--- config.mk ---
export PLATFORM = ihp-sg13g2
export DESIGN_NAME = ftoi_pipe
export DESIGN_NICKNAME = d
export VERILOG_FILES = /design/src/rtl/ftoi_pkg.sv /design/src/rtl/ftoi_round.sv /design/src/rtl/ftoi_pipe.sv
export SDC_FILE = /design/constraint.sdc
export NUM_CORES = 1
export LEC_CHECK = 0
export BUFFER_PORTS_ARGS = -buffer_cell sg13g2_buf_1
export CORE_UTILIZATION = 55
export DETAILED_ROUTE_END_ITERATION = 8
export GPL_ROUTABILITY_DRIVEN = 0
export PLACE_DENSITY = 0.8
export RECOVER_POWER = 25
export SETUP_SLACK_MARGIN = 0.1
export SYNTH_ARGS = -nofsm -noshare
export SYNTH_HDL_FRONTEND = slang
export SYNTH_HIERARCHICAL = 1
export SYNTH_SLANG_ARGS = --single-unit
--- constraint.sdc ---
create_clock -name clk -period 2.55 [get_ports clk]
set_input_delay 0.1275 -clock clk [delete_from_list [all_inputs] [get_ports clk]]
set_output_delay 0.1275 -clock clk [all_outputs]
set_load 0.02 [all_outputs]
--- src/rtl/ftoi_pkg.sv ---
// Shared types and binary32 field constants for the pipelined float-to-integer converter.
package ftoi_pkg;

  localparam int unsigned F32_BIAS   = 127;
  localparam int unsigned F32_MANT_W = 23;
  localparam int unsigned MAG_W      = 33;

  typedef enum logic [1:0] {
    RM_RNE = 2'b00,
    RM_RTZ = 2'b01,
    RM_RDN = 2'b10,
    RM_RUP = 2'b11
  } rm_e;

  typedef enum logic [2:0] {
    NORMAL = 3'd0,
    ZERO   = 3'd1,
    INF    = 3'd2,
    NAN    = 3'd3,
    OVF    = 3'd4
  } sc_e;

  // Magnitude is sized for the widest legal result; narrower builds leave the top bits zero.
  typedef struct packed {
    logic             sign;
    logic [MAG_W-1:0] mag;
    logic             guard;
    logic             sticky;
    logic             lsb;
    sc_e              code;
    rm_e              rm;
    logic             is_unsigned;
  } s1_t;

endpackage

--- src/rtl/ftoi_round.sv ---
// Round and saturate a decoded stage-1 payload into an INT_W-bit integer with exception flags.
module ftoi_round
  import ftoi_pkg::*;
#(
  parameter int INT_W = 32
) (
  input  s1_t              p,
  output logic [INT_W-1:0] y,
  output logic             invalid,
  output logic             inexact
);

  localparam int unsigned RW = MAG_W + 1;
  localparam logic [RW-1:0] S_POS = RW'((64'd1 << (INT_W - 1)) - 64'd1);
  localparam logic [RW-1:0] S_NEG = RW'(64'd1 << (INT_W - 1));
  localparam logic [RW-1:0] U_POS = RW'((64'd1 << INT_W) - 64'd1);
  localparam logic [INT_W-1:0] Y_SMAX = {1'b0, {(INT_W-1){1'b1}}};
  localparam logic [INT_W-1:0] Y_SMIN = {1'b1, {(INT_W-1){1'b0}}};

  logic             inc;
  logic             any_frac;
  logic             in_range;
  logic [RW-1:0]    mr;
  logic [RW-1:0]    lim;
  logic [RW-1:0]    res;
  logic [INT_W-1:0] y_pos_sat;
  logic [INT_W-1:0] y_neg_sat;
  logic             unused_hi;

  always_comb begin
    any_frac = p.guard | p.sticky;
    inc      = 1'b0;
    unique case (p.rm)
      RM_RNE:  inc = p.guard & (p.sticky | p.lsb);
      RM_RTZ:  inc = 1'b0;
      RM_RDN:  inc = p.sign & any_frac;
      RM_RUP:  inc = !p.sign & any_frac;
      default: inc = 1'b0;
    endcase

    // One spare bit so an all-ones magnitude rounding up cannot wrap back into range.
    mr = {1'b0, p.mag} + RW'(inc);

    if (p.is_unsigned) lim = p.sign ? '0 : U_POS;
    else               lim = p.sign ? S_NEG : S_POS;
    in_range = (mr <= lim);

    y_pos_sat = p.is_unsigned ? '1 : Y_SMAX;
    y_neg_sat = p.is_unsigned ? '0 : Y_SMIN;

    res       = p.sign ? RW'(-mr) : mr;
    unused_hi = ^res[RW-1:INT_W];

    y       = '0;
    invalid = 1'b0;
    inexact = 1'b0;
    unique case (p.code)
      ZERO: y = '0;
      NAN: begin
        y       = y_pos_sat;
        invalid = 1'b1;
      end
      INF, OVF: begin
        y       = p.sign ? y_neg_sat : y_pos_sat;
        invalid = 1'b1;
      end
      default: begin
        if (in_range) begin
          y       = res[INT_W-1:0];
          inexact = any_frac;
        end else begin
          y       = p.sign ? y_neg_sat : y_pos_sat;
          invalid = 1'b1;
        end
      end
    endcase
  end

endmodule

--- src/rtl/ftoi_pipe.sv ---
// Two-stage binary32 to INT_W-bit integer converter with rounding modes, IEEE flags and
// valid/ready flow control (stage 1 decodes/aligns, stage 2 rounds/saturates).
module ftoi_pipe
  import ftoi_pkg::*;
#(
  parameter int INT_W       = 32,
  parameter bit UNSIGNED_EN = 1'b1
) (
  input  logic             clk,
  input  logic             rstn,
  input  logic             in_valid,
  output logic             in_ready,
  input  logic [31:0]      x,
  input  logic [1:0]       rm,
  input  logic             is_unsigned,
  output logic             out_valid,
  input  logic             out_ready,
  output logic [INT_W-1:0] y,
  output logic             flag_invalid,
  output logic             flag_inexact
);

  localparam logic signed [8:0] EU_MAX = 9'(INT_W);
  localparam logic signed [8:0] BIAS   = 9'(F32_BIAS);

  logic                  adv1;
  logic                  adv2;
  logic                  s1_valid_q, s1_valid_d;
  logic                  s2_valid_q, s2_valid_d;
  s1_t                   s1_q, s1_d, dec;
  logic [INT_W-1:0]      y_q, y_d, rnd_y;
  logic                  inv_q, inv_d, rnd_inv;
  logic                  inx_q, inx_d, rnd_inx;

  logic [7:0]            e;
  logic [F32_MANT_W-1:0] m;
  logic signed [8:0]     eu;
  logic [87:0]           wide;
  logic [87:0]           shifted;

  // Bit 55 of wide carries weight 2^0 before shifting, so after a left shift by eu the
  // integer part sits at [87:55], guard at [54] and sticky bits below it.
  always_comb begin
    e       = x[30:23];
    m       = x[22:0];
    eu      = $signed({1'b0, e}) - BIAS;
    wide    = {32'b0, 1'b1, m, 32'b0};
    shifted = '0;

    dec             = '0;
    dec.sign        = x[31];
    dec.rm          = rm_e'(rm);
    dec.is_unsigned = UNSIGNED_EN ? is_unsigned : 1'b0;
    dec.code        = NORMAL;

    if (e == '0) begin
      dec.code = ZERO;
    end else if (e == '1) begin
      dec.code = (m != '0) ? NAN : INF;
    end else if (eu < 9'sd0) begin
      dec.guard  = (eu == -9'sd1);
      dec.sticky = (eu < -9'sd1) | ((eu == -9'sd1) & (m != '0));
    end else if (eu > EU_MAX) begin
      dec.code = OVF;
    end else begin
      shifted    = wide << eu[5:0];
      dec.mag    = shifted[87:55];
      dec.guard  = shifted[54];
      dec.sticky = |shifted[53:0];
    end
    dec.lsb = dec.mag[0];
  end

  always_comb begin
    adv2       = !s2_valid_q | out_ready;
    adv1       = !s1_valid_q | adv2;
    s1_valid_d = adv1 ? in_valid : s1_valid_q;
    s1_d       = (adv1 & in_valid) ? dec : s1_q;
    s2_valid_d = adv2 ? s1_valid_q : s2_valid_q;
    y_d        = (adv2 & s1_valid_q) ? rnd_y   : y_q;
    inv_d      = (adv2 & s1_valid_q) ? rnd_inv : inv_q;
    inx_d      = (adv2 & s1_valid_q) ? rnd_inx : inx_q;
  end

  ftoi_round #(
    .INT_W(INT_W)
  ) u_round (
    .p      (s1_q),
    .y      (rnd_y),
    .invalid(rnd_inv),
    .inexact(rnd_inx)
  );

  always_ff @(posedge clk or negedge rstn) begin
    if (!rstn) begin
      s1_valid_q <= 1'b0;
      s2_valid_q <= 1'b0;
      s1_q       <= '0;
      y_q        <= '0;
      inv_q      <= 1'b0;
      inx_q      <= 1'b0;
    end else begin
      s1_valid_q <= s1_valid_d;
      s2_valid_q <= s2_valid_d;
      s1_q       <= s1_d;
      y_q        <= y_d;
      inv_q      <= inv_d;
      inx_q      <= inx_d;
    end
  end

  assign in_ready     = adv1;
  assign out_valid    = s2_valid_q;
  assign y            = y_q;
  assign flag_invalid = inv_q;
  assign flag_inexact = inx_q;

endmodule

# ---- Word level (Yosys, flattened, before mapping)
# Index checks and enable logic that the tools add are counted.
dict set report totals {
  register_bits 79
  word_cells 75
  in_bits 39
  out_inout_bits 36
}
dict set report classes {
  muxes 24
  shifts 1
  n_reduce_logical 10
  bitwise_logic 11
  eq_ne 9
  add_sub_neg 3
  magnitude_cmp 4
}
# cell n
set op_table {}
lappend op_table {{32-bit 2-to-1 mux} 7}
lappend op_table {{35-bit 2-to-1 mux} 3}
lappend op_table {{32-bit case mux with 3 select lines} 1}
lappend op_table {{56-bit by 6-bit left shift with 88-bit output} 1}
lappend op_table {{54-bit OR reduction} 1}
lappend op_table {{33-bit by 1-bit adder with 34-bit output} 1}
lappend op_table {{34-bit less-or-equal comparator} 1}
lappend op_table {{34-bit 2-to-1 mux} 1}
lappend op_table {{33-bit 2-to-1 mux} 1}
lappend op_table {{32-bit negation} 1}
lappend op_table {{23-bit nonzero test} 1}
lappend op_table {{9-bit by 1-bit < comparator with 1-bit output, second input constant} 2}
lappend op_table {{3-bit 2-to-1 mux} 4}
lappend op_table {{9-bit by 1-bit equality test with 1-bit output, second input constant} 1}
lappend op_table {{9-bit by 7-bit > comparator with 1-bit output, second input constant} 1}
lappend op_table {{8-bit by 7-bit subtractor with 9-bit output, second input constant} 1}
lappend op_table {{8-bit equality test, second input constant} 1}
lappend op_table {{8-bit zero test} 1}
lappend op_table {{1-bit bitwise AND} 6}
lappend op_table {{3-bit by 2-bit equality test with 1-bit output, second input constant} 2}
lappend op_table {{1-bit bitwise OR} 5}
lappend op_table {{2-bit equality test, second input constant} 2}
lappend op_table {{1-bit 2-to-1 mux} 4}
lappend op_table {{1-bit case mux with 4 select lines} 1}
lappend op_table {{other kinds (10)} 12}

# ---- Longest topological paths before layout
# Gate-level depths: netlist (run 1).
dict set report depth {
  ltp_word 8
  depth_mapped 15
  mapped_depth_nobuf 11
}

# ---- By module
# Netlist (run 1), hierarchy kept.
# mod cells_each seq_area_each_um2 instances area_per_inst_um2
set modules_own_cells {}
lappend modules_own_cells {ftoi_pipe 498 3821.1 1 8969.1}
lappend modules_own_cells {ftoi_round 365 0.0 1 3842.7}

# ---- Worst setup path after synthesis (run 1)
# Ideal clock, no wire load.
dict set report synth_timing {
  path_kind {register to register}
  startpoint {register s1_q[11] (netlist name)}
  endpoint {register y_q[5], in the netlist y[5]}
  setup_ns 0.119
  arrival_ns 2.047
  required_time_ns 2.431
  synth_period_minus_slack_ns 2.166
  stages_incl_launch_ff 16
  setup_slack_ns 0.384
  n_path_buf 4
  path_cell_list {dfrbpq_1 > buf_8 > nand4_1 > nor4_2 > and3_1 > buf_8 > nand4_1 > mux2_1 > nor3_2 > nand4_1 > nand3_1 > buf_8 > buf_8 > nand3_1 > a221oi_1 > mux2_1}
}
dict set report synth_between {
  elab_chain_len 5
  word_cells_on_any_way 6
  cone_classes {add/sub (2); order compare (1); mux (3)}
}
# item line
set synth_lines {}
lappend synth_lines {{start, declared} ftoi_pipe.sv:30} ;# s1_t s1_q, s1_d, dec;
lappend synth_lines {{start signal, assigned} ftoi_pipe.sv:98} ;# s1_q <= '0;
lappend synth_lines {{start signal, assigned} ftoi_pipe.sv:105} ;# s1_q <= s1_d;
lappend synth_lines {{33-bit by 1-bit adder with 34-bit output *} ftoi_round.sv:42} ;# mr = {1'b0, p.mag} + RW'(inc);
lappend synth_lines {{32-bit negation} ftoi_round.sv:51} ;# res = p.sign ? RW'(-mr) : mr;
lappend synth_lines {{32-bit 2-to-1 mux} ftoi_round.sv:51}
lappend synth_lines {{32-bit 2-to-1 mux *} ftoi_round.sv:68} ;# if (in_range) begin
lappend synth_lines {{32-bit case mux with 3 select lines *} ftoi_round.sv:57} ;# unique case (p.code)
lappend synth_lines {{via rnd_y[5]} ftoi_pipe.sv:31} ;# logic [INT_W-1:0] y_q, y_d, rnd_y;
lappend synth_lines {{end signal, assigned} ftoi_pipe.sv:106} ;# y_q <= y_d;
lappend synth_lines {{end, declared} ftoi_pipe.sv:31}
# Mark *: on every way through the listed nets, which the timed path passes. The rest lies on a longest branch.
# A chain may end at the register's enable or synchronous reset.

# ---- Worst setup path in the final report (run 1)
dict set report layout_timing {
  startpoint {register s1_q[2] (netlist name)}
  endpoint {register y_q[2], in the netlist y[2]}
}
dict set report layout_between {
  elab_chain_len 7
  word_cells_on_any_way 11
  cone_classes {add/sub (2); order compare (1); eq/ne (3); mux (4); reduce/logical (1)}
}
# item line
set layout_lines {}
lappend layout_lines {{2-bit equality test (tied with other cells)} ftoi_round.sv:33} ;# unique case (p.rm)
lappend layout_lines {{1-bit case mux with 4 select lines *} ftoi_round.sv:33}
lappend layout_lines {{33-bit by 1-bit adder with 34-bit output *} ftoi_round.sv:42}
lappend layout_lines {{32-bit negation} ftoi_round.sv:51}
lappend layout_lines {{32-bit 2-to-1 mux} ftoi_round.sv:51}
lappend layout_lines {{32-bit 2-to-1 mux *} ftoi_round.sv:68}
lappend layout_lines {{32-bit case mux with 3 select lines *} ftoi_round.sv:57}
lappend layout_lines {{via rnd_y[2]} ftoi_pipe.sv:31}
# Marked as above.

==> summary.md, run 1 <==
| Metric | Value |
|---|---|
| Status | `finished, violations left` |
| Failing checks | `max-fanout violations` |
| Reg2Reg Setup Slack | `0.24 ns` |
| Root Driver | `buf_8` |
| Register clock-pin slew on the reported worst setup and hold paths | `0.03 ns` |
| Setup Viol. Count Final | `0` |
| Slew margin rel. | `77.1%` |
| Chip height | `188 um` |
| RSZ-0062 raised after global routing | `false` |
| Chip Width | `between 150 and 200 um` |
| Placeable Area | `0.0230 mm2` |
| Cell taking the most area after synthesis | `dfrbpq_1` |
| Most used DFF post-synth | `dfrbpq_1` |
| Syn. warnings | `4` |
| Hold depth | `2` |
| CTS Sinks | `78` |
| Period minus WS final | `2.31 ns` |
| GR Util All Layers | `10.1%` |
| Share of layout cells above drive strength 1 | `7.66%` |
| Slew @ Worst Pin | `0.575 ns` |
| Clock skew | `0.0100 ns` |
| Final Max Tran Viols | `0` |
| Nets | `between 1k and 1.5k` |
| Die Area | `0.0352 mm2` |
| Synth Instances | `863` |
| CP startpoint kind | `flop` |
| CP cell instances | `nor2b_2, xnor2_1, buf_8, and2_1, buf_1, a21o_1, a21o_2, nor3_2, nand4_1, nand3_1, buf_2, buf_1, buf_1, and2_1, o21ai_1, mux2_1` |
| Clock H-tree levels | `4` |
| Max-fanout violation count | `1` |
| Slowest CP cell | `dfrbpq_1` |
| Largest net degree at the start of global routing | `17` |
| TritonCTS Buffers | `17` |
| FF-to-FF End | `y[2]$_DFFE_PN0P_` |
| Initial cell density of the core | `a little under three fifths` |
| Max Root-Sink Buffers | `2` |
| CTS tree | `built` |
| Initial antenna violation count | `0` |
| Final Cycle Share | `90.5%` |
| Syn Area/Cell | `about 15 um2` |
| Port-buffer cells | `74` |
| Taps Inserted | `0` |
| Hold WC Path Type | `in -> reg` |
| Synth top area share | `29.8%` |
| WL final | `26900 um` |
| Total iterations of the first detailed-routing run | `5` |
| Starting DRT DRC Count | `472` |
| Overflow left after global routing | `0` |
| # diodes | `0` |
| Max Cap Viol | `0` |
| Clock latency on the worst-skew pair | `around 0.3 ns` |
| Count of state elements after synthesis | `78` |
| Most numerous cell in the Yosys netlist | `o21ai_1` |
| Setup CP Type | `reg -> reg` |
| Reg-to-Reg Start | `s1_q[2]$_DFFE_PN0P_` |
| Worst IR Drop VDD | `0.00531 V` |
| Vias per std cell | `7.01` |
| Crit. End Element | `flop` |
| Worst Hold End | `s1_valid_q$_DFFE_PN0P_` |
| WL per Instance | `27.1 um` |
| Most common cell on crit path | `buf_1` |
| Worst slack, placed | `0.0255 ns` |
| Final routed DRC violation total | `0` |
| Min-delay src | `in_valid` |
| Crit path required time | `2.73 ns` |
| PnR worst setup slack | `roughly 0.24 ns` |
| Pwr per Cell Area | `approximately 350 mW/mm2` |
| Layout Area Growth over Synthesis | `11.2%` |
| First-pass GRT wire length | `42900 um` |
| Post-Syn Area | `0.0128 mm2` |
| Synth Net Count | `902` |
| Synth top area cells | `dfrbpq_1, mux2_1, o21ai_1` |
| Hold Vio Cnt, Final | `0` |
| Via count | `6949` |
| Crit Path Max Fanout | `8` |
| Worst path arrival time | `2.49 ns` |
| Synth unique cells | `40` |
| Vias in the first global route | `around 6.7k` |
| Sequential fraction of the synthesis area | `29.8%` |
| Largest stage delay on the critical path | `0.23 ns` |
| Std cell rows | `40` |
| Num ports | `75` |
| Detailed Place HPWL | `21500 um` |
| Top post-synthesis cells by count | `o21ai_1, mux2_1, dfrbpq_1` |
| Worst Path Buf+Inv | `5` |
| Worst reg2reg path depth | `16` |
| Setup TNS | `0 ns` |
| Fmax | `433 MHz` |
| Routed Antenna Nets | `0` |
| Pleak | `631 nW` |
| Top delay family on crit path | `simple AND/OR/NAND/NOR gates` |
[logic make-up after synthesis]
kind of cell | share of synthesized area (%)
buffers and inverters | 7.60
flip-flops | 29.8
AND/OR/NAND/NOR | 22.7
multiplexers | 17.6
AO/OA/AOI/OAI | 17.4
XOR/XNOR | 4.87
[metal layers]
| metal | part of all wire [%] | GRT usage, % | wire length, um |
|---|---|---|---|
| Metal5 | 0.17 | 0 | 46 |
| Metal4 | 6.8 | 0.214 | 1830 |
| Metal3 | 43 | 15.0 | 11400 |
| Metal2 | 51 | 26.7 | 13600 |
[layout make-up]
cell class | instances | area, um2
clock buffer | 17 | 749
clock inverter | 2 | 10.9
fill | 1217 | 8750
inverter | 31 | 174
multi-input combinational | 679 | 8030
sequential | 78 | 3840
timing repair buffer | 185 | 1450
[sequential cells by signal, summed over array words and instances, names as in the netlist]
name	flops
s1_q	42
y	32
flag_inexact	1
flag_invalid	1
out_valid	1
s1_valid_q	1
[where the power goes]
group | switching, mW | internal [mW]
sequential | 0.0995 | 2.03
combinational | 0.828 | 0.647
clock | 0.394 | 0.940
[metrics by stage]
| step | hold WS (ns) | std cells | utilization, % | area (um2) | power, mW |
|---|---|---|---|---|---|
| after floorplan | 0.224 | 863 | - | 12800 | 3.19 |
| after global placement | 0.284 | 951 | 57.5 | 13200 | 3.55 |
| after global routing | 0.00666 | 992 | 62.0 | 14300 | 5.16 |
| final | 0.0112 | 992 | 62.0 | 14300 | 4.94 |
| after detailed placement | 0.286 | 951 | 57.5 | 13200 | 3.58 |
| after CTS | 0.00334 | 978 | 61.1 | 14100 | 4.93 |
[worst register-to-register path: cells and delay by family (launching register included)]
kind	cells	stage delay (ns)
XOR/XNOR	1	0.12
buffers and inverters	5	0.54
multiplexers	1	0.12
AO/OA/AOI/OAI	3	0.39
AND/OR/NAND/NOR	6	0.79
flip-flops	1	0.23
[how the worst max path moves through the flow]
stage                               from                end  slack, ns  depth (start not counted)
floorplan           s1_q[11]$_DFFE_PN0P_   y[5]$_DFFE_PN0P_       0.38                         15
global placement     s1_q[2]$_DFFE_PN0P_  y[10]$_DFFE_PN0P_       0.13                         11
detailed placement  s1_q[11]$_DFFE_PN0P_  y[13]$_DFFE_PN0P_       0.03                         13
CTS                 s1_q[21]$_DFFE_PN0P_  y[21]$_DFFE_PN0P_       0.10                         14
global route        s1_q[18]$_DFFE_PN0P_  y[21]$_DFFE_PN0P_       0.09                         14
finish               s1_q[2]$_DFFE_PN0P_   y[2]$_DFFE_PN0P_       0.24                         16
[layout by cell type (no fill, tap or decap), types with 7 or more instances in the layout]
cell type  Yosys  routed
a21o_1        16      16
a21oi_1       42      41
a21oi_2       13      14
a221oi_1      14      14
a22oi_1       38      38
and2_1        29      29
and3_1         9       9
buf_1         39     166
buf_16         0      16
buf_2         16      12
dfrbpq_1      78      68
dfrbpq_2       0      10
inv_1         30      32
mux2_1        79      79
mux4_1        21      21
nand2_1       67      67
nand2b_1      18      18
nand3_1       27      27
nand3b_1       7       7
nand4_1       17      17
nor2_1        60      59
nor2b_1        9       9
nor3_1        29      28
nor4_1        15      15
o21ai_1       91      91
or2_1         10      10
xnor2_1       34      34
xor2_1         9       9
[what timing repair did]
item / CTS / global route
setup buffers: 8 / 12
endpoints found under the setup margin: 21 / 31
resized for setup: 0 / 19
pin swaps: 6 / 16
hold buffers: 0 / 2
hold endpoints to repair: 0 / 2
cloned: 0 / 0
(Power assumes the default switching activity.)
==> run 2: changes to the inputs <==
Settings changed: CELL_PAD_IN_SITES_DETAIL_PLACEMENT from default to 0, CELL_PAD_IN_SITES_GLOBAL_PLACEMENT from default to 1, CORE_UTILIZATION 55 to 49, PLACE_DENSITY 0.8 to 0.88.
==> run 2 against run 1 <==
The run still ends with max-fanout violations unresolved; combinational power about the same; non-clock buffer count grew 14; first-iteration DRC count rose by 6.1%; sequential cell count unchanged; design area rose by 0.18%; fmax up 0.52%; final cell count is 1.4% higher; die area grew 9.9%; core utilization shrank 6.2 points; sequential share of layout area is 0.17 points lower; wire length fell by 0.19%; via count decreased by 2.0%.
==> summary.md, run 2 (synthesis gave the netlist of run 1 again) <==
| Metric | Value |
|---|---|
| Status | `finished, violations left` |
| Failing checks | `max-fanout violations` |
| First-pass GRT wire length | `between 40000 and 50000 um` |
| Max-fanout violation count | `1` |
| CP Launch Point | `s1_q[2]$_DFFE_PN0P_` |
| Hold WC Path Type | `in -> reg` |
| Vias per std cell | `6.77` |
| Starting DRT DRC Count | `around 500` |
| Initial antenna violation count | `0` |
| Share of layout cells above drive strength 1 | `around 6%` |
| Placeable Area | `0.0256 mm2` |
| Crit path required time | `2.73 ns` |
| Clock latency on the worst-skew pair | `0.30 ns` |
| Port-buffer cells | `between 70 and 80` |
| Chip Width | `197 um` |
| Metal3 Usage GRT | `14.5%` |
| Total iterations of the first detailed-routing run | `5` |
| Register share of total power | `a little over two fifths` |
| PnR worst setup slack | `0.255 ns` |
| Routed Antenna Nets | `0` |
| Crit. End Element | `flop` |
| Std cell rows | `42` |
| Metal4 usage | `0.367%` |
| Initial cell density of the core | `50.0%` |
| Final core occ | `55.8%` |
| Setup Viol. Count Final | `0` |
| CTS tree | `built` |
| Hold_ws | `0.0266 ns` |
| Area after DPL | `0.0133 mm2` |
| Final Max Tran Viols | `0` |
| Switching power of the nets | `1.29 mW` |
| Hold Vio Cnt, Final | `0` |
| Root Driver | `buf_8` |
| Overflow left after global routing | `0` |
| Slew margin rel. | `77.3%` |
| Pleak | `784 nW` |
| Most common cell after layout, fill and taps aside | `buf_1` |
| Metal2 Use GR | `a little under a quarter` |
| Max Cap Viol | `0` |
| Vias in the first global route | `6615` |
| TritonCTS Buffers | `17` |
| Worst path arrival time | `2.47 ns` |
| Worst slack, placed | `-0.00730 ns` |
| Largest net degree at the start of global routing | `17` |
| FF-to-FF End | `y[10]$_DFFE_PN0P_` |
| Detailed Place HPWL | `22000 um` |
| Reg-to-Reg Start | `s1_q[2]$_DFFE_PN0P_` |
| Die Area | `0.0387 mm2` |
| Tot Pwr | `4.90 mW` |
| Period minus WS final | `2.30 ns` |
| Max reg flops | `42` |
| Slew @ Worst Pin | `about 0.57 ns` |
| Fmax | `436 MHz` |
| Combinational share of power | `29.7%` |
| Largest Register | `s1_q` |
| WL per Instance | `26.7 um` |
| Net Sw Frac | `26.4%` |
| Commonest cells after routing, fill and taps aside | `buf_1, o21ai_1, mux2_1` |
| Busiest layer in global routing | `Metal2` |
| Clock skew | `0.00723 ns` |
| Register clock-pin slew on the reported worst setup and hold paths | `0.03 ns` |
| WL final | `26800 um` |
| Worst reg2reg path depth | `15` |
| Reg2Reg Setup Slack | `0.25 ns` |
| Filler cells | `~1.5k` |
| Internal Power | `about 3.6 mW` |
| Num ports | `75` |
| Final routed DRC violation total | `0` |
| Pwr per Cell Area | `approximately 340 mW/mm2` |
| Final Cycle Share | `90.0%` |
| Layout Area Growth over Synthesis | `11.4%` |
| Clock H-tree levels | `4` |
| # diodes | `0` |
| Worst IR Drop VDD | `0.0177 V` |
| Clock share of power | `27.1%` |
| Chip height | `197 um` |
| Taps Inserted | `0` |
| Setup CP Type | `reg -> reg` |
| Crit Path Max Fanout | `7` |
| Max Root-Sink Buffers | `2` |
| Via count | `6807` |
| CP startpoint kind | `flop` |
| GR Util All Layers | `9.21%` |
| RSZ-0062 raised after global routing | `true` |
| CTS Sinks | `78` |
| Crit path to | `y[10]$_DFFE_PN0P_` |
| Post-route cell area | `0.0143 mm2` |
| Nets | `roughly 1.0k` |
## run 2: changes by cell type in the layout (fill, tap and decap cells not counted), moves of 2 or more
| cell | before | now |
|---|---|---|
| dfrbpq_1 | 68 | 78 |
| buf_8 | 4 | 1 |
| dfrbpq_2 | 10 | 0 |
| buf_2 | 12 | 10 |
| buf_1 | 166 | 184 |
## run 2: worst min-delay path by stage
stage,from,to,depth (start not counted)
after detailed placement,s1_valid_q$_DFFE_PN0P_,out_valid$_DFFE_PN0P_,1
after global placement,s1_valid_q$_DFFE_PN0P_,out_valid$_DFFE_PN0P_,1
after global routing,rm[0],s1_q[1]$_DFFE_PN0P_,2
after floorplan,rstn,flag_inexact$_DFFE_PN0P_,0
final,rm[0],s1_q[1]$_DFFE_PN0P_,2
after CTS,x[31],s1_q[42]$_DFFE_PN0P_,2
## run 2: through the flow
step / setup TNS, ns / instances
after global placement: 0 / 969
after floorplan: 0 / 863
after detailed placement: -0.00989 / 969
final: 0 / 1006
after CTS: 0 / 993
after global routing: 0 / 1006
## run 2: power groups by stage
stage | clock network [mW] | registers (mW) | logic [mW]
after CTS | 1.34 | 2.13 | 1.45
after global placement | 0 | 2.13 | 1.42
final | 1.33 | 2.12 | 1.45
after global routing | 1.39 | 2.14 | 1.59
after detailed placement | 0 | 2.14 | 1.44
after floorplan | 0 | 2.26 | 0.931
## run 2: layout make-up
type	count	area, um2	share of cell area (%)
Clock buffer	17	749	5.25
Multi-Input combinational cell	679	8020	56.2
Sequential cell	78	3820	26.8
Clock inverter	2	10.9	0.0762
Timing Repair Buffer	199	1500	10.5
Inverter	31	174	1.22
## run 2: critical path, stage by stage (launching register included)
cell and delay [ns]:
dfrbpq_1 0.21, nor2b_2 0.13, xnor2_1 0.12, buf_2 0.15, nand4_1 0.15, buf_4 0.12, and2_1 0.09, a21o_2 0.16
nor3_2 0.18, nand4_1 0.14, nand3_1 0.08, buf_2 0.12, buf_1 0.14, nand2_2 0.12, o21ai_1 0.14, mux2_1 0.12
## run 2: timing repair
item	CTS	global route
pin swaps	4	8
hold buffers	2	0
resized for setup	1	1
endpoints found under the hold margin	2	0
setup buffers	3	13
endpoints found under the setup margin	15	30
## run 2: metal layers
| layer | wire [um] | share of wire, % |
|---|---|---|
| Metal2 | 13300 | 49 |
| Metal3 | 11900 | 44 |
| Metal4 | 1640 | 6.1 |
| Metal5 | 30 | 0.11 |
